This design was run with modified .lib files in place of the original ASAP7 PDK's. Gate delays, capacitances and power were changed (see the excerpt below), so these are not the results of the original ASAP7. The PDK's .lef, .gds and wire RC files are unchanged.

## src/rtl/fpu_pkg.sv

```systemverilog
// Shared FPU encodings and constants: rounding modes, special-value kinds,
// fflags bit positions, FP32 constants and the divide back-end S1 payload.
package fpu_pkg;

    localparam int unsigned QW   = 26;
    localparam int unsigned EW   = 10;
    localparam int unsigned EXW  = EW + 2;
    localparam int unsigned MW   = 24;
    localparam int unsigned BIAS = 127;

    localparam logic [2:0] RM_RNE = 3'd0;
    localparam logic [2:0] RM_RTZ = 3'd1;
    localparam logic [2:0] RM_RDN = 3'd2;
    localparam logic [2:0] RM_RUP = 3'd3;
    localparam logic [2:0] RM_RMM = 3'd4;

    typedef enum logic [1:0] {
        KIND_NORM = 2'b00,
        KIND_ZERO = 2'b01,
        KIND_INF  = 2'b10,
        KIND_NAN  = 2'b11
    } kind_e;

    localparam int unsigned FLAG_NX = 0;
    localparam int unsigned FLAG_UF = 1;
    localparam int unsigned FLAG_OF = 2;
    localparam int unsigned FLAG_DZ = 3;
    localparam int unsigned FLAG_NV = 4;

    localparam logic [31:0] FP32_QNAN = 32'h7FC0_0000;
    localparam logic [31:0] FP32_MAXF = 32'h7F7F_FFFF;

    // Normalized item held between normalize and round/pack
    typedef struct packed {
        logic           sign;
        logic [EXW-1:0] exp;
        logic [MW-1:0]  mant;
        logic           g;
        logic           s;
        kind_e          kind;
        logic           dz;
        logic           nv;
        logic [2:0]     rm;
    } s1_t;

    // Overflow saturates to infinity unless rounding is directed away from it
    function automatic logic ovf_to_inf(input logic [2:0] rm, input logic sign);
        logic r;
        case (rm)
            RM_RTZ:  r = 1'b0;
            RM_RDN:  r = sign;
            RM_RUP:  r = ~sign;
            default: r = 1'b1;
        endcase
        return r;
    endfunction

endpackage

```

## src/rtl/fdiv_round_unit.sv

```systemverilog
// Combinational mantissa rounder: applies the RISC-V rounding mode to a
// 24-bit mantissa with guard/sticky, reporting carry-out and inexact.
module fdiv_round_unit
    import fpu_pkg::*;
(
    input  logic [MW-1:0] i_mant,
    input  logic          i_g,
    input  logic          i_s,
    input  logic          i_sign,
    input  logic [2:0]    i_rm,
    output logic [MW-1:0] o_mant,
    output logic          o_carry,
    output logic          o_inexact
);

    logic        w_inc;
    logic [MW:0] w_sum;

    always_comb begin
        w_inc = 1'b0;
        case (i_rm)
            RM_RTZ:  w_inc = 1'b0;
            RM_RDN:  w_inc = i_sign & (i_g | i_s);
            RM_RUP:  w_inc = ~i_sign & (i_g | i_s);
            RM_RMM:  w_inc = i_g;
            default: w_inc = i_g & (i_s | i_mant[0]);
        endcase
    end

    assign w_sum     = {1'b0, i_mant} + (MW+1)'(w_inc);
    assign o_carry   = w_sum[MW];
    assign o_mant    = o_carry ? w_sum[MW:1] : w_sum[MW-1:0];
    assign o_inexact = i_g | i_s;

endmodule

```

## src/rtl/fdiv_norm_round.sv

```systemverilog
// FP32 divide back end: S1 normalizes the raw quotient, S2 rounds and packs.
// Define FDIV_SUBNORMAL_EN for gradual underflow; default flushes to zero.
module fdiv_norm_round
    import fpu_pkg::*;
(
    input  logic          clk,
    input  logic          rst,
    input  logic          in_valid,
    output logic          in_ready,
    input  logic          in_sign,
    input  logic [EW-1:0] in_exp,
    input  logic [QW-1:0] in_quot,
    input  logic          in_sticky,
    input  logic [1:0]    in_kind,
    input  logic          in_dz,
    input  logic          in_nv,
    input  logic [2:0]    in_rm,
    output logic          out_valid,
    input  logic          out_ready,
    output logic [31:0]   out_result,
    output logic [4:0]    out_flags
);

    logic           r_s1_v;
    s1_t            r_s1;
    logic           r_out_valid;
    logic [31:0]    r_out_result;
    logic [4:0]     r_out_flags;

    logic           w_s1_adv;
    logic           w_s2_adv;
    s1_t            w_s1_d;
    logic [EXW-1:0] w_exp_ext;

    assign w_s2_adv = ~r_out_valid | out_ready;
    assign w_s1_adv = ~r_s1_v | w_s2_adv;
    assign in_ready = w_s1_adv;

    assign w_exp_ext = {{(EXW-EW){in_exp[EW-1]}}, in_exp};

    // Normalize: quotient in [0.5,2) needs at most a one-bit left shift
    always_comb begin
        w_s1_d.sign = in_sign;
        w_s1_d.kind = kind_e'(in_kind);
        w_s1_d.dz   = in_dz;
        w_s1_d.nv   = in_nv;
        w_s1_d.rm   = in_rm;
        if (in_quot[QW-1]) begin
            w_s1_d.mant = in_quot[QW-1:2];
            w_s1_d.g    = in_quot[1];
            w_s1_d.s    = in_quot[0] | in_sticky;
            w_s1_d.exp  = w_exp_ext;
        end else begin
            w_s1_d.mant = in_quot[QW-2:1];
            w_s1_d.g    = in_quot[0];
            w_s1_d.s    = in_sticky;
            w_s1_d.exp  = w_exp_ext - EXW'(1);
        end
    end

    always_ff @(posedge clk or posedge rst) begin
        if (rst) begin
            r_s1_v <= 1'b0;
            r_s1   <= '0;
        end else if (w_s1_adv) begin
            r_s1_v <= in_valid;
            if (in_valid) begin
                r_s1 <= w_s1_d;
            end
        end
    end

    logic          w_tiny;
    logic [MW-1:0] w_rnd_mant;
    logic          w_rnd_g;
    logic          w_rnd_s;

    assign w_tiny = r_s1.exp[EXW-1] | (r_s1.exp == '0);

`ifdef FDIV_SUBNORMAL_EN
    logic [EXW-1:0]  w_dist;
    logic [4:0]      w_sh;
    logic [2*MW+1:0] w_shv;

    // Denormalize: shift by 1-e, capped once every mantissa bit is sticky
    assign w_dist     = EXW'(1) - r_s1.exp;
    assign w_sh       = (w_dist > EXW'(MW+1)) ? 5'(MW+1) : w_dist[4:0];
    assign w_shv      = {r_s1.mant, r_s1.g, (MW+1)'(0)} >> w_sh;
    assign w_rnd_mant = w_tiny ? w_shv[2*MW+1:MW+2] : r_s1.mant;
    assign w_rnd_g    = w_tiny ? w_shv[MW+1] : r_s1.g;
    assign w_rnd_s    = w_tiny ? (r_s1.s | (|w_shv[MW:0])) : r_s1.s;
`else
    assign w_rnd_mant = r_s1.mant;
    assign w_rnd_g    = r_s1.g;
    assign w_rnd_s    = r_s1.s;
`endif

    logic [MW-1:0]  w_mant_o;
    logic           w_carry;
    logic           w_inexact;

    fdiv_round_unit u_round (
        .i_mant    (w_rnd_mant),
        .i_g       (w_rnd_g),
        .i_s       (w_rnd_s),
        .i_sign    (r_s1.sign),
        .i_rm      (r_s1.rm),
        .o_mant    (w_mant_o),
        .o_carry   (w_carry),
        .o_inexact (w_inexact)
    );

    logic [EXW-1:0] w_e_fin;
    logic           w_ovf;
    logic [7:0]     w_exp_field;
    logic [31:0]    w_res;
    logic [4:0]     w_flags;
    logic           w_of;
    logic           w_uf;
    logic           w_nx;

    assign w_e_fin = r_s1.exp + EXW'(w_carry);
    assign w_ovf   = ~w_e_fin[EXW-1] & (w_e_fin >= EXW'(255));

    // Hidden bit folds into the exponent field: a subnormal rounding up to
    // 2^23 becomes the minimum normal with no special casing
    assign w_exp_field = (w_tiny ? 8'd0 : (w_e_fin[7:0] - 8'd1)) + 8'(w_mant_o[MW-1]);

    always_comb begin
        w_res = '0;
        w_of  = 1'b0;
        w_uf  = 1'b0;
        w_nx  = 1'b0;
        case (r_s1.kind)
            KIND_ZERO: w_res = {r_s1.sign, 31'b0};
            KIND_INF:  w_res = {r_s1.sign, 8'hFF, 23'b0};
            KIND_NAN:  w_res = FP32_QNAN;
            default: begin
                if (w_tiny) begin
`ifdef FDIV_SUBNORMAL_EN
                    w_nx  = w_inexact;
                    w_uf  = w_inexact & ~w_mant_o[MW-1];
                    w_res = {r_s1.sign, w_exp_field, w_mant_o[MW-2:0]};
`else
                    w_nx  = 1'b1;
                    w_uf  = 1'b1;
                    w_res = {r_s1.sign, 31'b0};
`endif
                end else if (w_ovf) begin
                    w_of  = 1'b1;
                    w_nx  = 1'b1;
                    w_res = ovf_to_inf(r_s1.rm, r_s1.sign) ? {r_s1.sign, 8'hFF, 23'b0}
                                                          : {r_s1.sign, FP32_MAXF[30:0]};
                end else begin
                    w_nx  = w_inexact;
                    w_res = {r_s1.sign, w_exp_field, w_mant_o[MW-2:0]};
                end
            end
        endcase
        w_flags          = '0;
        w_flags[FLAG_NV] = r_s1.nv;
        w_flags[FLAG_DZ] = r_s1.dz;
        w_flags[FLAG_OF] = w_of;
        w_flags[FLAG_UF] = w_uf;
        w_flags[FLAG_NX] = w_nx;
    end

    always_ff @(posedge clk or posedge rst) begin
        if (rst) begin
            r_out_valid  <= 1'b0;
            r_out_result <= '0;
            r_out_flags  <= '0;
        end else if (w_s2_adv) begin
            r_out_valid <= r_s1_v;
            if (r_s1_v) begin
                r_out_result <= w_res;
                r_out_flags  <= w_flags;
            end
        end
    end

    assign out_valid  = r_out_valid;
    assign out_result = r_out_result;
    assign out_flags  = r_out_flags;

endmodule
```

## config.mk

```make
export PLATFORM = asap7
export DESIGN_NAME = fdiv_norm_round
export DESIGN_NICKNAME = d
export VERILOG_FILES = /design/src/rtl/fpu_pkg.sv /design/src/rtl/fdiv_round_unit.sv /design/src/rtl/fdiv_norm_round.sv
export SDC_FILE = /design/constraint.sdc
export NUM_CORES = 1
export LEC_CHECK = 0
export BC_NLDM_LIB_FILES = /design/modified/asap7sc7p5t_AO_RVT_FF_nldm_211120.lib /design/modified/asap7sc7p5t_INVBUF_RVT_FF_nldm_220122.lib /design/modified/asap7sc7p5t_OA_RVT_FF_nldm_211120.lib /design/modified/asap7sc7p5t_SIMPLE_RVT_FF_nldm_211120.lib /design/modified/asap7sc7p5t_SEQ_RVT_FF_nldm_220123.lib
export BUFFER_PORTS_ARGS = -buffer_cell BUFx2_ASAP7_75t_R
export CORE_AREA = 0.8 0.8 14.6 11.4
export CORNER = BC
export CTS_BUF_LIST = BUFx2_ASAP7_75t_R
export CTS_CLUSTER_DIAMETER = 30
export DETAILED_ROUTE_END_ITERATION = 8
export DIE_AREA = 0 0 15.4 12.2
export GPL_TIMING_DRIVEN = 0
export PLACE_DENSITY = 0.84
export SLEW_MARGIN = 20
export SYNTH_ARGS = -nofsm -noshare
export SYNTH_HDL_FRONTEND = slang
export SYNTH_SLANG_ARGS = --single-unit
export TNS_END_PERCENT = 20
```

## constraint.sdc

```tcl
# times in ps, capacitances in fF
create_clock -name clk -period 400 [get_ports clk]
set_input_delay 20 -clock clk [delete_from_list [all_inputs] [get_ports clk]]
set_output_delay 20 -clock clk [all_outputs]
set_load 10 [all_outputs]
```

## asap7_excerpts/config.mk

```make
# From asap7/config.mk (excerpt)
# A value set with ?= is a default, which the design's own settings replace.
export DONT_USE_CELLS          = *x1p*_ASAP7* *xp*_ASAP7*
export DONT_USE_CELLS          += SDF* ICG*
export IO_PLACER_H             ?= M4
export IO_PLACER_V             ?= M5
export MIN_ROUTING_LAYER       ?= M2
export MIN_CLK_ROUTING_LAYER   ?= M4
export MAX_ROUTING_LAYER       ?= M7
```

## asap7_excerpts/tech.lef

```lef
# From asap7/lef/asap7_tech_1x_201209.lef (excerpt)
LAYER M2
  TYPE ROUTING ;
  DIRECTION HORIZONTAL ;
  WIDTH 0.018 ;
  PITCH 0.045 0.036 ;
END M2
LAYER M3
  TYPE ROUTING ;
  DIRECTION VERTICAL ;
  PITCH 0.036 ;
  WIDTH 0.018 ;
END M3
LAYER M4
  TYPE ROUTING ;
  DIRECTION HORIZONTAL ;
  PITCH 0.048 ;
  WIDTH 0.024 ;
END M4
LAYER M5
  TYPE ROUTING ;
  DIRECTION VERTICAL ;
  PITCH 0.048 ;
  WIDTH 0.024 ;
END M5
LAYER M6
  TYPE ROUTING ;
  DIRECTION HORIZONTAL ;
  PITCH 0.064 ;
  WIDTH 0.032 ;
END M6
LAYER M7
  TYPE ROUTING ;
  DIRECTION VERTICAL ;
  PITCH 0.064 ;
  WIDTH 0.032 ;
  TYPE ROUTING ;
  DIRECTION VERTICAL ;
END M7
# From asap7/lef/asap7sc7p5t_28_R_1x_220121a.lef (excerpt)
SITE asap7sc7p5t
  CLASS CORE ;
  SIZE 0.054 BY 0.270 ;
END asap7sc7p5t
```

## asap7_excerpts/setRC.tcl

```tcl
# From asap7/setRC.tcl (excerpt)
# Resistance in kohm and capacitance in fF, per um of wire. Final timing uses extracted values instead.
set_layer_rc -layer M2 -resistance 4.62311E-02 -capacitance 1.84542E-01
set_layer_rc -layer M3 -resistance 3.63251E-02 -capacitance 1.53955E-01
set_layer_rc -layer M4 -resistance 2.03083E-02 -capacitance 1.89434E-01
set_layer_rc -layer M5 -resistance 1.93005E-02 -capacitance 1.71593E-01
set_layer_rc -layer M6 -resistance 1.18619E-02 -capacitance 1.76146E-01
set_layer_rc -layer M7 -resistance 1.25311E-02 -capacitance 1.47030E-01
set_wire_rc -signal -resistance 3.23151E-02 -capacitance 1.73323E-01
set_wire_rc -clock -resistance 5.13971E-02 -capacitance 1.44549E-01
```

## asap7_excerpts/modified/cells.lib

```liberty
/* modified .lib: these are not the original PDK's values */
/* Excerpt of the modified library that the flow read. It holds, for a selection of cell families,
   the type with the most instances after synthesis of run 1. It also covers part of the worst setup
   path after layout of run 1. Delay tables are given for some arcs of that path, cut to the rows
   and columns near its slews and loads. Where several tables fit an arc's edges, the slowest sets
   its delay; tables that set no delay on this path are left out. The other tables are samples, cut
   to their first index points. Units and nominal conditions, the same in each file, are given once.
   Other cells, attributes and tables are omitted. */
/* /design/modified/asap7sc7p5t_AO_RVT_FF_nldm_211120.lib (modified) */
library (asap7sc7p5t_AO_RVT_FF_nldm_211120) {
  delay_model : table_lookup;
  capacitive_load_unit (1,ff);
  leakage_power_unit : "1pW";
  time_unit : "1ps";
  voltage_unit : "1V";
  nom_voltage : 0.77;
  lu_table_template (delay_template_7x7_x1) {
    variable_1 : input_net_transition;
    variable_2 : total_output_net_capacitance;
  }
  cell (AO21x1_ASAP7_75t_R) {
    area : 0.08748;
    leakage_power () {
      value : 31.1657;
    }
    pin (Y) {
      direction : output;
      function : "(A1 * A2) + (B)";
    }
    pin (A1) {
      direction : input;
      capacitance : 0.682009;
    }
    pin (A2) {
      direction : input;
      capacitance : 0.69759;
    }
    pin (B) {
      direction : input;
      capacitance : 0.697909;
    }
  }
  cell (AO31x2_ASAP7_75t_R) {
    area : 0.23328;
    pin (Y) {
      direction : output;
      function : "(A1 * A2 * A3) + (B)";
      timing () {
        related_pin : "A3";
        timing_sense : positive_unate;
        timing_type : combinational;
        cell_fall (delay_template_7x7_x1) {
          index_1 ("20, 40, 80");
          index_2 ("5.76, 11.52");
          values ( \
            "29.329, 37.6973", \
            "33.4985, 41.9987", \
            "39.5971, 48.1628" \
          );
        }
      }
    }
    pin (A1) {
      direction : input;
      capacitance : 1.36027;
    }
    pin (A2) {
      direction : input;
      capacitance : 1.27344;
    }
    pin (A3) {
      direction : input;
      capacitance : 1.26236;
    }
    pin (B) {
      direction : input;
      capacitance : 1.09557;
    }
  }
}
/* /design/modified/asap7sc7p5t_INVBUF_RVT_FF_nldm_220122.lib (modified) */
library (asap7sc7p5t_INVBUF_RVT_FF_nldm_211120) {
  lu_table_template (delay_template_7x7_x1) {
    variable_1 : input_net_transition;
    variable_2 : total_output_net_capacitance;
  }
  cell (BUFx2_ASAP7_75t_R) {
    area : 0.0729;
    leakage_power () {
      value : 38.2706;
    }
    pin (Y) {
      direction : output;
      function : "A";
    }
    pin (A) {
      direction : input;
      capacitance : 0.588583;
    }
  }
  cell (BUFx6f_ASAP7_75t_R) {
    area : 0.1458;
    pin (Y) {
      direction : output;
      function : "A";
      timing () {
        related_pin : "A";
        timing_sense : positive_unate;
        timing_type : combinational;
        cell_fall (delay_template_7x7_x1) {
          index_1 ("20, 40");
          index_2 ("5.76, 11.52");
          values ( \
            "30.744, 35.3515", \
            "38.403, 43.2242" \
          );
        }
      }
    }
    pin (A) {
      direction : input;
      capacitance : 1.35982;
    }
  }
  cell (INVx1_ASAP7_75t_R) {
    area : 0.04374;
    leakage_power () {
      value : 20.5482;
    }
    pin (Y) {
      direction : output;
      function : "!A";
      timing () {
        related_pin : "A";
        timing_sense : negative_unate;
        timing_type : combinational;
        cell_rise (delay_template_7x7_x1) {
          index_1 ("5, 10");
          index_2 ("0.72, 1.44, 2.88");
          values ( \
            "6.17767, 8.52665, 13.1263", \
            "7.93568, 10.5269, 15.1058" \
          );
        }
      }
    }
    pin (A) {
      direction : input;
      capacitance : 0.574321;
    }
  }
}
/* /design/modified/asap7sc7p5t_OA_RVT_FF_nldm_211120.lib (modified) */
library (asap7sc7p5t_OA_RVT_FF_nldm_211120) {
  lu_table_template (delay_template_7x7_x1) {
    variable_1 : input_net_transition;
    variable_2 : total_output_net_capacitance;
  }
  power_lut_template (power_template_7x7_x1) {
    variable_1 : input_transition_time;
    variable_2 : total_output_net_capacitance;
  }
  cell (OA21x2_ASAP7_75t_R) {
    area : 0.10206;
    leakage_power () {
      value : 79.3233;
    }
    pin (Y) {
      direction : output;
      function : "(A1 * B) + (A2 * B)";
      timing () {
        related_pin : "A2";
        timing_sense : positive_unate;
        timing_type : combinational;
        cell_rise (delay_template_7x7_x1) {
          index_1 ("5, 10, 20, 40");
          index_2 ("1.44, 2.88");
          values ( \
            "16.4314, 19.174", \
            "17.92, 20.6621", \
            "20.8643, 23.5993", \
            "24.8925, 27.6989" \
          );
        }
      }
      internal_power () {
        related_pin : "B";
        when : "(!A1 * A2)";
        rise_power (power_template_7x7_x1) {
          index_1 ("5, 10, 20");
          index_2 ("1.44, 2.88");
          values ( \
            "0.168036, 0.175812", \
            "0.16347, 0.17073", \
            "0.159789, 0.164985" \
          );
        }
      }
    }
    pin (A1) {
      direction : input;
      capacitance : 0.655458;
    }
    pin (A2) {
      direction : input;
      capacitance : 0.687399;
    }
    pin (B) {
      direction : input;
      capacitance : 0.6745;
    }
  }
}
/* /design/modified/asap7sc7p5t_SIMPLE_RVT_FF_nldm_211120.lib (modified) */
library (asap7sc7p5t_SIMPLE_RVT_FF_nldm_250407) {
  lu_table_template (delay_template_7x7) {
    variable_1 : input_net_transition;
    variable_2 : total_output_net_capacitance;
  }
  power_lut_template (power_template_7x7) {
    variable_1 : input_transition_time;
    variable_2 : total_output_net_capacitance;
  }
  cell (AND3x1_ASAP7_75t_R) {
    area : 0.08748;
    cell_leakage_power : 45.1376;
    leakage_power () {
      value : 45.1376;
    }
    pin (Y) {
      direction : output;
      function : "(A * B * C)";
      timing () {
        related_pin : "A";
        timing_sense : positive_unate;
        timing_type : combinational;
        cell_rise (delay_template_7x7) {
          index_1 ("5, 10, 20");
          index_2 ("0.72, 1.44, 2.88");
          values ( \
            "17.4775, 20.318, 25.1684", \
            "18.8708, 21.6956, 26.5384", \
            "21.6328, 24.4724, 29.3305" \
          );
        }
      }
    }
    pin (A) {
      direction : input;
      capacitance : 0.561857;
    }
    pin (B) {
      direction : input;
      capacitance : 0.526704;
    }
    pin (C) {
      direction : input;
      capacitance : 0.555059;
    }
  }
  cell (NAND2x1_ASAP7_75t_R) {
    area : 0.08748;
    cell_leakage_power : 58.4182;
    leakage_power () {
      value : 58.4182;
    }
    pin (Y) {
      direction : output;
      function : "(!A) + (!B)";
      timing () {
        related_pin : "A";
        timing_sense : negative_unate;
        timing_type : combinational;
        cell_rise (delay_template_7x7) {
          index_1 ("5, 10, 20");
          index_2 ("0.72, 1.44");
          values ( \
            "10.7018, 13.4649", \
            "12.9637, 15.7433", \
            "16.9661, 20.2734" \
          );
        }
      }
      internal_power () {
        related_pin : "B";
        rise_power (power_template_7x7) {
          index_1 ("5, 10, 20");
          index_2 ("0.72, 1.44");
          values ( \
            "0.157985, 0.172729", \
            "0.144092, 0.156883", \
            "0.13918, 0.146832" \
          );
        }
      }
    }
    pin (A) {
      direction : input;
      capacitance : 0.927923;
    }
    pin (B) {
      direction : input;
      capacitance : 0.929273;
    }
  }
  cell (NOR2x1_ASAP7_75t_R) {
    area : 0.08748;
    cell_leakage_power : 18.8079;
    leakage_power () {
      value : 18.8079;
    }
    pin (Y) {
      direction : output;
      function : "(!A * !B)";
      timing () {
        related_pin : "A";
        timing_sense : negative_unate;
        timing_type : combinational;
        cell_rise (delay_template_7x7) {
          index_1 ("5, 10, 20");
          index_2 ("0.72, 1.44, 2.88");
          values ( \
            "10.0221, 12.8124, 18.2699", \
            "11.8222, 14.7016, 20.1864", \
            "14.1415, 17.5745, 23.6689" \
          );
        }
      }
    }
    pin (A) {
      direction : input;
      capacitance : 0.882446;
    }
    pin (B) {
      direction : input;
      capacitance : 0.894394;
    }
  }
  cell (OR3x1_ASAP7_75t_R) {
    area : 0.08748;
    cell_leakage_power : 35.6753;
    leakage_power () {
      value : 35.6753;
    }
    pin (Y) {
      direction : output;
      function : "(A) + (B) + (C)";
    }
    pin (A) {
      direction : input;
      capacitance : 0.62101;
    }
    pin (B) {
      direction : input;
      capacitance : 0.582528;
    }
    pin (C) {
      direction : input;
      capacitance : 0.613955;
    }
  }
  cell (OR4x1_ASAP7_75t_R) {
    area : 0.10206;
    pin (Y) {
      direction : output;
      function : "(A) + (B) + (C) + (D)";
      timing () {
        related_pin : "D";
        timing_sense : positive_unate;
        timing_type : combinational;
        cell_fall (delay_template_7x7) {
          index_1 ("5, 10, 20, 40");
          index_2 ("0.72, 1.44, 2.88");
          values ( \
            "46.3689, 51.6063, 60.173", \
            "47.8158, 53.0494, 61.607", \
            "50.5571, 55.805, 64.3623", \
            "54.8825, 60.2418, 68.9225" \
          );
        }
      }
    }
    pin (A) {
      direction : input;
      capacitance : 0.624084;
    }
    pin (B) {
      direction : input;
      capacitance : 0.582963;
    }
    pin (C) {
      direction : input;
      capacitance : 0.581717;
    }
    pin (D) {
      direction : input;
      capacitance : 0.598921;
    }
  }
  cell (TIEHIx1_ASAP7_75t_R) {
    area : 0.04374;
    cell_leakage_power : 0.475665;
    leakage_power () {
      value : 0.475665;
    }
    pin (H) {
      direction : output;
      function : "1";
    }
  }
  cell (XNOR2x2_ASAP7_75t_R) {
    area : 0.16038;
    cell_leakage_power : 87.9881;
    leakage_power () {
      value : 87.9881;
    }
    pin (Y) {
      direction : output;
      function : "(A * B) + (!A * !B)";
      timing () {
        related_pin : "B";
        timing_sense : negative_unate;
        timing_type : combinational;
        when : "!A";
        cell_fall (delay_template_7x7) {
          index_1 ("10, 20, 40");
          index_2 ("1.44, 2.88");
          values ( \
            "33.4881, 36.8546", \
            "35.9715, 39.3397", \
            "39.4073, 42.7445" \
          );
        }
      }
    }
    pin (A) {
      direction : input;
      capacitance : 0.898259;
    }
    pin (B) {
      direction : input;
      capacitance : 0.841902;
    }
  }
}
/* /design/modified/asap7sc7p5t_SEQ_RVT_FF_nldm_220123.lib (modified) */
library (asap7sc7p5t_SEQ_RVT_FF_nldm_220123) {
  lu_table_template (delay_template_7x7) {
    variable_1 : input_net_transition;
    variable_2 : total_output_net_capacitance;
  }
  power_lut_template (passive_power_template_7x1) {
    variable_1 : input_transition_time;
  }
  cell (DFFASRHQNx1_ASAP7_75t_R) {
    area : 0.37908;
    leakage_power () {
      value : 99.1489;
    }
    pin (QN) {
      direction : output;
      function : "IQN";
      timing () {
        related_pin : "CLK";
        timing_sense : non_unate;
        timing_type : rising_edge;
        cell_rise (delay_template_7x7) {
          index_1 ("40, 80");
          index_2 ("1.44, 2.88, 5.76, 11.52");
          values ( \
            "53.4995, 59.9163, 70.5625, 88.6983", \
            "59.1646, 65.5775, 76.2171, 94.3627" \
          );
        }
      }
    }
    pin (CLK) {
      direction : input;
      capacitance : 0.467931;
      internal_power () {
        when : "(!D * !RESETN * !SETN * !QN)";
        rise_power (passive_power_template_7x1) {
          index_1 ("5, 10, 20");
          values ( \
            "0.28098, 0.276914, 0.272976" \
          );
        }
      }
    }
    pin (D) {
      direction : input;
      capacitance : 0.579789;
    }
    pin (RESETN) {
      direction : input;
      capacitance : 0.746705;
    }
    pin (SETN) {
      direction : input;
      capacitance : 1.08295;
    }
    ff (IQN,IQNN) {
      clear : "!SETN";
      clocked_on : "CLK";
      next_state : "!D";
      preset : "!RESETN";
    }
  }
}
```

# results with the modified .lib
* Yosys cells after proc, flatten, opt, wreduce, memory -nomap -nowiden *
Cells that the tools add are included.

storage, ports and cells
  flip-flop bits (word level) = 85

operators by class
  add/subtract/negate cells = 5
  magnitude comparators = 1
  equal/unequal tests = 7
  muxes and demuxes = 20
  bitwise logic cells = 14
  reduce and logical (&&, ||, !) cells = 4

operators by type and width
  operator                                               count
  one-hot mux 32 bit (3 select lines)                    1
  2-to-1 mux 31 bit                                      2
  2-to-1 mux 24 bit                                      2
  2-to-1 mux 38 bit                                      1
  adder 24 x 1 -> 25 bit                                 1
  adder 12 x 1 -> 12 bit                                 1
  >= comparator 12 x 8 -> 1 bit (second input constant)  1
  zero test 12 bit                                       1
  2-to-1 mux 1 bit                                       11
  subtractor 10 x 2 -> 11 bit (second input constant)    1
  adder 8 x 1 -> 8 bit                                   1
  2-to-1 mux 8 bit                                       1
  subtractor 8 x 1 -> 8 bit (second input constant)      1
  equality test 3 x 2 -> 1 bit (second input constant)   2
  bitwise OR 1 bit                                       6
  bitwise AND 1 bit                                      4
  equality test 2 bit (second input constant)            2
  NOT 1 bit                                              4
  one-hot mux 1 bit (4 select lines)                     1
  AND reduction 2 bit                                    2
  equality test 3 x 1 -> 1 bit (second input constant)   1
  equality test 3 bit (second input constant)            1
  one-hot mux 1 bit (3 select lines)                     1
  OR reduction 3 bit                                     1
  equality test 2 x 1 -> 1 bit (second input constant)   1

* Longest topological paths before layout *
Gate-level depths: netlist of run 1.

  depth after elaboration = 14
  mapped depth = 11
  depth with buffers taken out = 8

* Cells and area by module *
From an unflattened synthesis of run 1, not the netlist that was laid out.

second synthesis, totals
  cells, all modules = 595
  area, all modules = 80.744 um^2

by module, submodules not included
  module           times used  cells an instance  area an instance (um^2)
  fdiv_norm_round  1           505                69.430
  fdiv_round_unit  1           90                 11.314

* Worst setup path after synthesis of run 1 *
Ideal clock, no wire load.

  path kind = register to register
  start point = register r_s1, in the netlist w_rnd_mant[8]
  end point = register r_out_result[16] (netlist: out_result[16])
  arrival = 443.2 ps
  path slack = -49.9 ps
  cell stages (with the launch flop) = 12
  path buffers = 3
  period minus slack after synthesis = 449.9 ps
  cell sequence = DFFASRHQNx1 > BUFx6f > OR4x1 > OR3x1 > BUFx3 > OR3x1 > OA31x2 > OAI21x1 > AOI211x1 > BUFx3 > OA21x2 > AO21x1

on the way
  cells in the longest elaborated chain, start to end = 7
  elaborated cells on any way between the ends = 9
  those cells by class = add/sub (2); order compare (1); mux (4); bitwise (2)

ends and longest elaborated chain
  what                                                        RTL line                text
  start: declaration                                          fdiv_norm_round.sv:25   s1_t r_s1;
  start signal: assignment                                    fdiv_norm_round.sv:68   r_s1 <= w_s1_d;
  adder 24 x 1 -> 25 bit *                                    fdiv_round_unit.sv:30   assign w_sum = {1'b0, i_mant} + (MW+1)'(w_inc);
  adder 12 x 1 -> 12 bit                                      fdiv_norm_round.sv:122  assign w_e_fin = r_s1.exp + EXW'(w_carry);
  >= comparator 12 x 8 -> 1 bit or NOT 1 bit (tied branches)  fdiv_norm_round.sv:123  assign w_ovf = ~w_e_fin[EXW-1] & (w_e_fin >= EXW'(255));
  bitwise AND 1 bit                                           fdiv_norm_round.sv:123
  2-to-1 mux 31 bit *                                         fdiv_norm_round.sv:149  end else if (w_ovf) begin
  2-to-1 mux 31 bit *                                         fdiv_norm_round.sv:139  if (w_tiny) begin
  one-hot mux 32 bit (3 select lines) *                       fdiv_norm_round.sv:134  case (r_s1.kind)
  end signal: assignment                                      fdiv_norm_round.sv:176  r_out_result <= w_res;
  end: declaration                                            fdiv_norm_round.sv:27   logic [31:0] r_out_result;

Mark *: on every way between the ends. The rest lies on a longest branch, timed or not.
A chain may end at the register's enable or synchronous reset.

* Worst setup path after layout of run 1 *
  start point = register r_s1[0] (netlist bit)
  end point = register r_out_result[11] (netlist: out_result[11])

on the way
  cells in the longest elaborated chain, start to end = 9
  elaborated cells on any way between the ends = 19
  those cells by class = add/sub (2); order compare (1); eq/ne (4); mux (10); bitwise (2)

ends and longest elaborated chain
  what                                                                                      RTL line                                        text
  equality test 3 bit (tied with other cells)                                               fdiv_round_unit.sv:21                           case (i_rm)
  one-hot mux 1 bit (4 select lines) or one-hot mux 1 bit (3 select lines) (tied branches)  fdiv_round_unit.sv:21, fpu_pkg.sv:49
  adder 24 x 1 -> 25 bit or 2-to-1 mux 1 bit (tied branches)                                fdiv_round_unit.sv:30, fdiv_norm_round.sv:149
  adder 12 x 1 -> 12 bit or 2-to-1 mux 1 bit (tied branches)                                fdiv_norm_round.sv:122, fdiv_norm_round.sv:139
  >= comparator 12 x 8 -> 1 bit (tied with other cells)                                     fdiv_norm_round.sv:123
  bitwise AND 1 bit or 2-to-1 mux 24 bit (tied branches)                                    fdiv_norm_round.sv:123, fdiv_norm_round.sv:152
  2-to-1 mux 31 bit *                                                                       fdiv_norm_round.sv:149
  2-to-1 mux 31 bit *                                                                       fdiv_norm_round.sv:139
  one-hot mux 32 bit (3 select lines) *                                                     fdiv_norm_round.sv:134

Mark *: on every way between the ends. The rest lies on a longest branch, timed or not. The select of a mux whose other input is x is not followed.

* Cells and area after synthesis of run 1, for the excerpt's cell types *
instances and area
  library cell      count  total area (um^2)
  DFFASRHQNx1       84     31.843
  INVx1             73     3.193
  NAND2x1           49     4.287
  OA21x2            39     3.980
  AO21x1            34     2.974
  BUFx2             29     2.114
  OR3x1             20     1.750
  XNOR2x2           16     2.566
  AND3x1            14     1.225
  OR4x1             10     1.021
  NOR2x1            8      0.700
  AO31x2            2      0.467
  BUFx6f            1      0.146
  TIEHIx1           1      0.044
  other types (21)  156    19.289
  total             536    75.597

* Slew, load and delay along the final worst setup path of run 1 *
Extracted parasitics: loads include the wires, and delays are computed at the effective capacitance, not at the whole load.

start of the path
  path kind = register to register
  launch clock arrival = 87.7 ps

arcs
  library cell  timing arc  edges         wire delay to the input (ps)  input transition (ps)  output load (fF)  cell delay (ps)
  DFFASRHQNx1   CLK to QN   rise to rise  0.0                           47.3                   3.49              63.1
  XNOR2x2       B to Y      rise to fall  0.2                           34.7                   1.00              37.4
  OR4x1         D to Y      fall to fall  0.1                           10.0                   2.24              57.6
  AO31x2        A3 to Y     fall to fall  0.4                           33.5                   6.17              32.1
  OR3x1         A to Y      fall to fall  1.7                           24.4                   2.57              52.6
  BUFx6f        A to Y      fall to fall  0.4                           34.4                   8.10              37.8
  OR4x1         D to Y      fall to fall  1.2                           20.0                   1.33              54.9
  XOR2x2        B to Y      fall to rise  0.2                           24.2                   1.12              37.3
  OA21x2        A2 to Y     rise to rise  0.1                           10.5                   0.73              16.7
  AO21x1        B to Y      rise to rise  0.1                           7.7                    0.99              14.3

end of the path
  arrival = 496.1 ps
  data required time = 471.6 ps
  path slack = -24.5 ps

# results with the modified .lib
==> results of run 1 <==
worst max-delay path, cell delays in order, from the launching register on:
cell and delay, ps:
DFFASRHQNx1 63, XNOR2x2 37, OR4x1 58, AO31x2 32
OR3x1 53, BUFx6f 38, OR4x1 55, XOR2x2 37
OA21x2 17, AO21x1 14
registers in the layout, indices dropped and copies added, names as in the netlist:
name,count
out_flags,5
out_result,32
out_valid,1
r_s1,19
r_s1_v,1
w_rnd_g,1
w_rnd_mant,24
w_rnd_s,1
metrics by stage:
stage	util	setup TNS, ps
6_report	0.713	-370
4_1_cts	0.701	-475
3_5_place_dp	0.610	-1976
2_1_floorplan	-	-1158
5_1_grt	0.713	-434
3_3_place_gp	0.605	-1781
area by class of cell:
cell class	count	area [um^2]
Buffer	29	2.27
Clock buffer	9	0.656
Clock inverter	7	0.467
Fill cell	636	41.6
Inverter	73	3.22
Multi-Input combinational cell	345	38.0
Sequential cell	84	31.8
Tap cell	78	2.27
Tie cell	84	3.67
Timing Repair Buffer	273	21.0
synthesized netlist by cell type (16+ instances only):
library cell / instances / area (um^2)
DFFASRHQNx1: 84 / 31.8
INVx1: 73 / 3.19
NAND2x1: 49 / 4.29
OA21x2: 39 / 3.98
AO21x1: 34 / 2.97
AOI21x1: 33 / 3.85
BUFx2: 29 / 2.11
OA211x2: 25 / 2.92
OR3x1: 20 / 1.75
OAI21x1: 19 / 2.22
XNOR2x2: 16 / 2.57
cell families after synthesis:
logic type             count (synthesis)  synth area share
AO/OA/AOI/OAI                        177             0.270
buffers and inverters                106            0.0756
other                                  1          0.000579
flip-flops                            84             0.421
XOR/XNOR                              30            0.0636
AND/OR/NAND/NOR                      138             0.169
report_power, final:
part	internal (uW)	total, uW	switching [uW]
Sequential	259	302	42.4
Combinational	184	413	229
Clock	39.1	142	103
Total	482	857	375
layer usage:
| layer | vias to the layer above | wire, um | share of wire | global-route usage |
|---|---|---|---|---|
| M1 | 2464 | - | - | - |
| M2 | 3592 | 628 | 0.35 | 0.268 |
| M3 | 582 | 877 | 0.49 | 0.228 |
| M4 | 71 | 247 | 0.14 | 0.0306 |
| M5 | 0 | 44 | 0.024 | 0.0324 |
| M6 | 0 | 0 | 0 | 0 |
| M7 | - | 0 | 0 | 0 |
final timing paths:
check | from | endpoint | slack [ps] | cells after the start
worst max-delay path | r_s1[0] | out_result[11] | -24 | 9
worst min-delay path | rst | out_result[24] | 6 | 5
worst max register to register | r_s1[0] | out_result[11] | -24 | 9
worst min register to register | out_result[31] | out_result[31] | 43 | 1
max in group asynchronous | rst | out_valid | 324 | 6
min in group clk | in_quot[8] | w_rnd_mant[7] | 7 | 6
timing repair:
action,CTS,global route
endpoints found under the hold margin,102,2
endpoints found under the setup margin,33,32
hold buffers,142,2
cloned,2,0
setup buffers,19,20
pin swaps,15,8
resized for setup,6,2
==> impl_metrics.csv, run 1 <==
group,metric,value,unit
timing,worstMarginPinSlew,129,ps
place,io_buffers,86,
power,power,857,uW
clock_tree,cts.sinks,84,
synth,syn-mean-instance-area,0.141,um^2
place,place_ws,-77.8,ps
critical_path,crit_fanout,10,
cells_and_area,drive_gt1_frac,0.492,
timing,slew_viol_final,0,
outcome,violations,"negative setup slack",
place,placed_area,88.4,um^2
synth,synth-seq-area-share,0.421,
synth,syn_area,75.6,um^2
cells_and_area,stdcell_count,982,
hold_path,min_path_type,"primary input to async pin",
timing,rsz0062_at_grt,"true",
power,ir_worst_vdd,2.54,mV
cells_and_area,final_common_cell,"BUFx2",
place,place_congestion,0.569,
timing,timing.final.crit_period,424,ps
timing,hold_viol,0,
power,powerDensity,8280,mW/mm^2
detailed_routing,drc,0,
job,drv_cap,0,
floorplanning,dieArea,188,um^2
synth,synth_flop_cell,"DFFASRHQNx1",
cells_and_area,diodes,0,
detailed_routing,firstDrtPassIters,4,
synth,synth.ff_latch_count,84,
global_route,grt_pass1_wl,2800,um
detailed_routing,drt-initial-drc-count,119,
cells_and_area,syn_to_final_growth,36.8,%
synth,synthArstFlopShare,1.00,
floorplanning,initial_utilization,0.521,
detailed_routing,wire_per_inst,1.83,um
critical_path,crit_arrival,496,ps
cells_and_area,finalNetCount,948,
clock_tree,clockBufferDepth,2,
synth,synth_cells,536,
timing,holdWs,6.07,ps
detailed_routing,drtAntennaViolNets,0,
floorplanning,core_area,145,um^2
cells_and_area,finish.instance_area,103,um^2
global_route,first_global_vias,5951,
critical_path,crit_type,"flip-flop to flip-flop",
place,dp_hpwl,1200,um
cells_and_area,final_cell_mix,"BUFx2, DFFASRHQNx1, TIEHIx1, INVx1, NAND2x1",
synth,ys_warn_count,1,
outcome,status,"complete, but fails checks",
global_route,gr-usage-all-layers,0.114,
detailed_routing,wl,1800,um
floorplanning,io_pins,88,
clock_tree,cts-htree-levels,3,
floorplanning,fp.dieH,12.2,um
critical_path,cp-end-kind,"flip-flop",
clock_tree,numCtsBuffers,9,
global_route,grt_max_degree,32,
power,p_leak,0.0296,uW
timing,timing.final.ws_setup,-24.5,ps
synth,synth.distinct_cells,35,
critical_path,worstSetupStartpointType,"flip-flop",
detailed_routing,vias,6709,
critical_path,critical_path_required,472,ps
clock_tree,clk_latency,89,ps
timing,max_freq,2360,MHz
floorplanning,num_rows,39,
place,dp.cells,785,
clock_tree,clk_pin_slew,47,ps
clock_tree,root_buffer,"BUFx2",
floorplanning,die-width,15.4,um
timing,maxSlewHeadroom,0.596,
detailed_routing,routed_via_density,6.83,
clock_tree,cts_tree,"built",
timing,period_share,1.06,
timing,setup_viol,31,
timing,fin_skew,8.80,ps
global_route,grt.overflow.total,0,
No activity file was read; power rests on OpenSTA's default activity.
==> run 2, diff against run 1 <==
==> constraint.sdc (replaced) <==
# times in ps, capacitances in fF
create_clock -name clk -period 365 [get_ports clk]
set_input_delay 18.25 -clock clk [delete_from_list [all_inputs] [get_ports clk]]
set_output_delay 18.25 -clock clk [all_outputs]
set_load 10 [all_outputs]
# results with the modified .lib
==> run 2 against run 1 <==
Compared with the run above: the run still ends with negative setup slack unresolved; first-iteration DRC count decreased by 6.7%; via count decreased by 2.4%; die area unchanged; flip-flop and latch count unchanged; setup slack got worse by 25 ps; core utilization increased by 0.32 points; sequential power increased by 9.3%; register-to-register slack got worse by 25 ps; worst hold slack about the same; critical endpoint is now out_result[23]; largest cell class unchanged.
==> impl_metrics.csv, run 2 (synthesis gave the netlist of run 1 again) <==
group,metric,value,unit
clock_tree,root_buffer,"BUFx2",
clock_tree,clockBufferDepth,2,
global_route,grt.overflow.total,0,
floorplanning,core_area,145,um^2
timing,max_freq,2410,MHz
critical_path,reg2regPathDepth,8,
cells_and_area,fin_util,0.716,
clock_tree,clk_latency,89,ps
cells_and_area,final_cell_mix,"BUFx2, DFFASRHQNx1, TIEHIx1, INVx1, NAND2x1",
place,place_congestion,0.569,
critical_path,critical_path_required,436,ps
place,dp_hpwl,1200,um
floorplanning,io_pins,88,
hold_path,min_delay_worst_endpoint,"w_rnd_mant[7]",
critical_path,r2r_start,"w_rnd_mant[10]",
global_route,grt_max_degree,32,
detailed_routing,wire_per_inst,1.81,um
cells_and_area,largest_reg_flops,32,
cells_and_area,finish.instance_area,104,um^2
timing,timing.final.crit_period,415,ps
place,placed_area,88.4,um^2
hold_path,min_from,"in_quot[8]",
cells_and_area,finalNetCount,954,
job,drv_cap,0,
cells_and_area,multi_input_area,38.0,um^2
critical_path,crit_cells,8,
hold_path,whs_path_depth,6,
critical_path,crit_chain,"OR4x1 -> OR3x1 -> OR5x1 -> OR2x2 -> OA211x2 -> OR3x1 -> AO21x1 -> AOI22x1",
cells_and_area,syn_to_final_growth,37.4,%
timing,maxSlewHeadroom,0.592,
detailed_routing,wl,1780,um
global_route,grt_pass1_wl,2800,um
critical_path,cp-end-kind,"flip-flop",
cells_and_area,nFillCells,622,
critical_path,crit_arrival,485,ps
floorplanning,initial_utilization,0.521,
floorplanning,num_rows,39,
floorplanning,die-width,15.4,um
critical_path,crit_buf_inv,0,
cells_and_area,final_common_cell,"BUFx2",
detailed_routing,drtAntennaViolNets,0,
critical_path,slowest_stage,"OR5x1",
outcome,status,"complete, but fails checks",
floorplanning,dieArea,188,um^2
floorplanning,fp.dieH,12.2,um
clock_tree,clk_pin_slew,49,ps
critical_path,max_stage_delay,75,ps
timing,slew_viol_final,0,
critical_path,worstSetupStartpointType,"flip-flop",
detailed_routing,vias,6549,
power,ir_worst_vdd,2.86,mV
timing,rsz0062_at_grt,"true",
detailed_routing,firstDrtPassIters,4,
cells_and_area,drive_gt1_frac,0.496,
global_route,gr-usage-all-layers,0.114,
timing,hold_viol,0,
critical_path,rr_endpoint,"out_result[23]",
timing,worstMarginPinSlew,130,ps
cells_and_area,diodes,0,
detailed_routing,drc,0,
global_route,first_global_vias,5941,
timing,setup_viol,32,
critical_path,critPathTopFamily,"simple AND/OR/NAND/NOR gates",
timing,fin_skew,8.36,ps
clock_tree,numCtsBuffers,9,
critical_path,crit_path_frequent_cell,"OR3x1",
critical_path,crit_fanout,4,
clock_tree,cts-htree-levels,3,
clock_tree,cts_tree,"built",
critical_path,r2r_setup_slack,-50,ps
detailed_routing,drt-initial-drc-count,111,
power,powerDensity,9050,mW/mm^2
timing,timing.final.ws_setup,-49.6,ps
clock_tree,cts.sinks,84,
outcome,violations,"negative setup slack",
critical_path,crit_type,"flip-flop to flip-flop",
cells_and_area,seqCellArea,31.8,um^2
detailed_routing,routed_via_density,6.63,
place,io_buffers,86,
timing,period_share,1.14,
power,p_leak,0.0297,uW
hold_path,min_path_type,"primary input to flip-flop",
-- run 2: cell types whose count changed in the layout (fill, tap and decap cells not counted) --
| cell | before | now |
|---|---|---|
| BUFx3 | 43 | 45 |
| BUFx2 | 264 | 268 |
-- run 2: worst reg2reg max path, delay by kind of cell, from the launching register on --
kind | cells | stage delay, ps
compound gates | 3 | 65
flops | 1 | 58
simple gates | 5 | 272
-- run 2: per-layer routing --
metal  vias up  GRT usage  wire, um
M7           -          0         0
M6           0          0         0
M5           0     0.0322        52
M4          69     0.0266       254
M3         561      0.228       858
M2        3443      0.270       619
M1        2476          -         -
-- run 2: layout make-up --
cell class,count,share of cell area
Tap cell,78,0.0219
Inverter,73,0.0310
Clock buffer,9,0.00632
Clock inverter,7,0.00449
Timing Repair Buffer,279,0.206
Buffer,29,0.0219
Tie cell,84,0.0354
Multi-Input combinational cell,345,0.366
Sequential cell,84,0.307
-- run 2: worst max-delay path by stage --
stage	slack, ps	end	from
floorplan	-84	out_result[16]	w_rnd_mant[8]
global placement	-106	out_result[11]	w_rnd_mant[8]
detailed placement	-113	out_result[11]	w_rnd_mant[8]
CTS	-58	out_result[3]	w_rnd_mant[8]
global route	-57	out_result[23]	w_rnd_mant[9]
finish	-50	out_result[23]	w_rnd_mant[10]
-- run 2: through the flow --
step	setup TNS, ps	total power (uW)	hold WS [ps]	std cells	setup slack (ps)
after floorplan	-2318	633	13.3	619	-84.4
after global placement	-2980	696	38.0	783	-106
after detailed placement	-3185	704	38.3	785	-113
after CTS	-1595	911	1.63	965	-58.2
after global routing	-1593	969	1.43	988	-56.6
final	-1400	940	6.05	988	-49.6
-- run 2: timing repair --
item | 4_1_cts | 5_1_grt
hold endpoints to repair | 103 | 4
pin swaps | 15 | 11
gates cloned | 2 | 1
endpoints found under the setup margin | 33 | 33
hold buffers | 145 | 2
setup buffers | 19 | 22
resized for setup | 6 | 2
-- run 2: where the power goes --
part	internal [uW]	leakage, uW	switching, uW	total [uW]
Clock	42.8	0.000357	113	156
Combinational	203	0.0243	251	454
Sequential	284	0.00506	45.6	330
Total	530	0.0297	410	940
==> run 3, diff against run 2 <==
--- a/config.mk
+++ b/config.mk
@@ -7,14 +7,16 @@
 export LEC_CHECK = 0
 export BC_NLDM_LIB_FILES = /design/modified/asap7sc7p5t_AO_RVT_FF_nldm_211120.lib /design/modified/asap7sc7p5t_INVBUF_RVT_FF_nldm_220122.lib /design/modified/asap7sc7p5t_OA_RVT_FF_nldm_211120.lib /design/modified/asap7sc7p5t_SIMPLE_RVT_FF_nldm_211120.lib /design/modified/asap7sc7p5t_SEQ_RVT_FF_nldm_220123.lib
 export BUFFER_PORTS_ARGS = -buffer_cell BUFx2_ASAP7_75t_R
-export CORE_AREA = 0.8 0.8 14.6 11.4
+export CELL_PAD_IN_SITES_DETAIL_PLACEMENT = 1
+export CELL_PAD_IN_SITES_GLOBAL_PLACEMENT = 2
+export CORE_AREA = 0.8 0.8 17.7 13.7
 export CORNER = BC
 export CTS_BUF_LIST = BUFx2_ASAP7_75t_R
 export CTS_CLUSTER_DIAMETER = 30
 export DETAILED_ROUTE_END_ITERATION = 8
-export DIE_AREA = 0 0 15.4 12.2
+export DIE_AREA = 0 0 18.5 14.5
 export GPL_TIMING_DRIVEN = 0
-export PLACE_DENSITY = 0.84
+export PLACE_DENSITY_LB_ADDON = 0.1
 export SLEW_MARGIN = 20
 export SYNTH_ARGS = -nofsm -noshare
 export SYNTH_HDL_FRONTEND = slang
# results with the modified .lib
==> run 3 against run 2 <==
Compared with the run above: the flow still finishes with violations (negative setup slack); critical endpoint is now out_result[11]; via count decreased by 5.4%; sequential share of layout area increased by 0.13 points; flip-flop and latch count unchanged; combinational power decreased by 2%; worst hold slack improved by 2.1 ps; non-clock buffer count decreased by 13; clock-buffer cell count unchanged; core utilization decreased by 23 points; largest cell class unchanged; largest power group unchanged.
==> impl_metrics.csv, run 3 (synthesis gave the netlist of run 1 again) <==
group,metric,value,unit
cells_and_area,largest_reg_flops,32,
detailed_routing,drtAntennaViolNets,0,
timing,setup_viol,33,
timing,worstMarginPinSlew,85.7,ps
global_route,busiest_layer,"M2",
cells_and_area,final_cell_mix,"BUFx2, DFFASRHQNx1, TIEHIx1, INVx1, NAND2x1",
critical_path,r2r_setup_slack,-55,ps
floorplanning,initial_utilization,0.354,
hold_path,min_delay_worst_endpoint,"r_s1[45]",
clock_tree,clk_pin_slew,49,ps
cells_and_area,finish.instance_area,103,um^2
detailed_routing,vias,6194,
cells_and_area,diodes,0,
cells_and_area,finalNetCount,941,
timing,hold_viol,0,
floorplanning,core_area,214,um^2
power,powerDensity,8970,mW/mm^2
floorplanning,io_pins,88,
critical_path,rr_endpoint,"out_result[11]",
critical_path,crit_type,"flip-flop to flip-flop",
hold_path,min_path_type,"primary input to flip-flop",
critical_path,r2r_start,"r_s1[0]",
global_route,grt_pass1_wl,3020,um
floorplanning,die-width,18.5,um
place,io_buffers,86,
hold_path,min_from,"in_sign",
critical_path,crit_arrival,492,ps
critical_path,crit_fanout,10,
detailed_routing,drt-initial-drc-count,118,
global_route,grt_max_degree,41,
critical_path,crit_chain,"XNOR2x2 -> OR4x1 -> AO31x2 -> OR3x1 -> BUFx6f -> OR4x1 -> XOR2x2 -> OA21x2 -> AO21x1",
global_route,gr-usage-m4,0.0209,
clock_tree,cts.sinks,84,
clock_tree,root_buffer,"BUFx2",
outcome,violations,"negative setup slack",
cells_and_area,drive_gt1_frac,0.487,
critical_path,max_stage_delay,66,ps
detailed_routing,wl,1900,um
global_route,grt.overflow.total,0,
critical_path,worstSetupStartpointType,"flip-flop",
detailed_routing,drc,0,
critical_path,crit_path_frequent_cell,"OR4x1",
global_route,first_global_vias,5963,
clock_tree,numCtsBuffers,9,
timing,rsz0062_at_grt,"true",
cells_and_area,syn_to_final_growth,36.8,%
power,p_leak,0.0294,uW
timing,max_freq,2380,MHz
clock_tree,clk_latency,89,ps
cells_and_area,fin_util,0.484,
job,drv_cap,0,
floorplanning,num_rows,47,
hold_path,whs_path_depth,5,
clock_tree,clockBufferDepth,2,
floorplanning,dieArea,268,um^2
detailed_routing,routed_via_density,6.26,
detailed_routing,wire_per_inst,1.92,um
outcome,status,"complete, but fails checks",
place,place_congestion,0.565,
cells_and_area,final_common_cell,"BUFx2",
power,ir_worst_vdd,1.74,mV
critical_path,reg2regPathDepth,9,
place,dp_hpwl,1390,um
timing,maxSlewHeadroom,0.732,
timing,slew_viol_final,0,
detailed_routing,firstDrtPassIters,4,
global_route,grtUsagem2,0.231,
critical_path,critical_path_required,437,ps
critical_path,cp-end-kind,"flip-flop",
clock_tree,cts-htree-levels,3,
timing,timing.final.ws_setup,-55.2,ps
global_route,gr-usage-all-layers,0.0886,
clock_tree,cts_tree,"built",
critical_path,slowest_stage,"DFFASRHQNx1",
timing,period_share,1.15,
place,placed_area,88.9,um^2
timing,fin_skew,7.97,ps
timing,timing.final.crit_period,420,ps
global_route,grt_use_m3,0.161,
floorplanning,fp.dieH,14.5,um
==> run 3: cell type report <==
class,count,area [um^2]
Clock inverter,5,0.321
Tap cell,94,2.74
Tie cell,84,3.67
Clock buffer,9,0.656
Timing Repair Buffer,265,20.4
Sequential cell,84,31.8
Multi-Input combinational cell,345,38.0
Inverter,73,3.24
Fill cell,1531,110
Buffer,30,2.58
==> run 3: power breakdown <==
| part | switching [uW] | internal [uW] | leakage (uW) |
|---|---|---|---|
| logic | 248 | 199 | 0.0241 |
| registers | 47.0 | 284 | 0.00506 |
| clock network | 110 | 39.9 | 0.000296 |
| total | 405 | 523 | 0.0294 |
==> run 3: worst max-delay path by stage <==
stage	start	to	slack (ps)	cells past startpoint
2_1_floorplan	w_rnd_mant[8]	out_result[16]	-84	11
3_3_place_gp	w_rnd_mant[8]	out_result[10]	-114	11
3_5_place_dp	w_rnd_mant[8]	out_result[17]	-118	11
4_1_cts	w_rnd_mant[8]	out_result[2]	-59	10
5_1_grt	w_rnd_mant[8]	out_result[8]	-64	9
6_report	r_s1[0]	out_result[11]	-55	9
==> run 3: repair_timing <==
action                                  4_1_cts  5_1_grt
hold endpoints to repair                    133        3
endpoints found under the setup margin       33       33
cloned                                        2        0
setup buffers                                19       13
hold buffers                                140        3
pin swaps                                    13       11
gates resized for setup                      12        2
==> run 3: layer usage <==
| metal | wire length, um | part of all wire | vias up |
|---|---|---|---|
| M6 | 0 | 0 | 0 |
| M4 | 103 | 0.054 | 48 |
| M5 | 50 | 0.026 | 0 |
| M1 | - | - | 2448 |
| M3 | 834 | 0.44 | 232 |
| M2 | 909 | 0.48 | 3466 |
| M7 | 0 | 0 | - |
==> run 3: per-stage QoR <==
step,hold slack [ps],TNS [ps],total power (uW),setup WS (ps),cells
5_1_grt,0.151,-1850,969,-63.7,989
4_1_cts,0.289,-1611,919,-59.1,974
6_report,8.14,-1510,928,-55.2,989
3_5_place_dp,36.3,-3354,711,-118,801
2_1_floorplan,13.3,-2318,633,-84.4,619
3_3_place_gp,38.1,-3217,705,-114,799
==> run 3: critical path: cells and delay by family (launching register included) <==
kind	cells	cell delay (ps)
and+or+nand+nor	3	160
buffers and inverters	1	36
xor gates and xnor gates	2	74
DFF	1	66
AOI/OAI and AO/OA	3	63
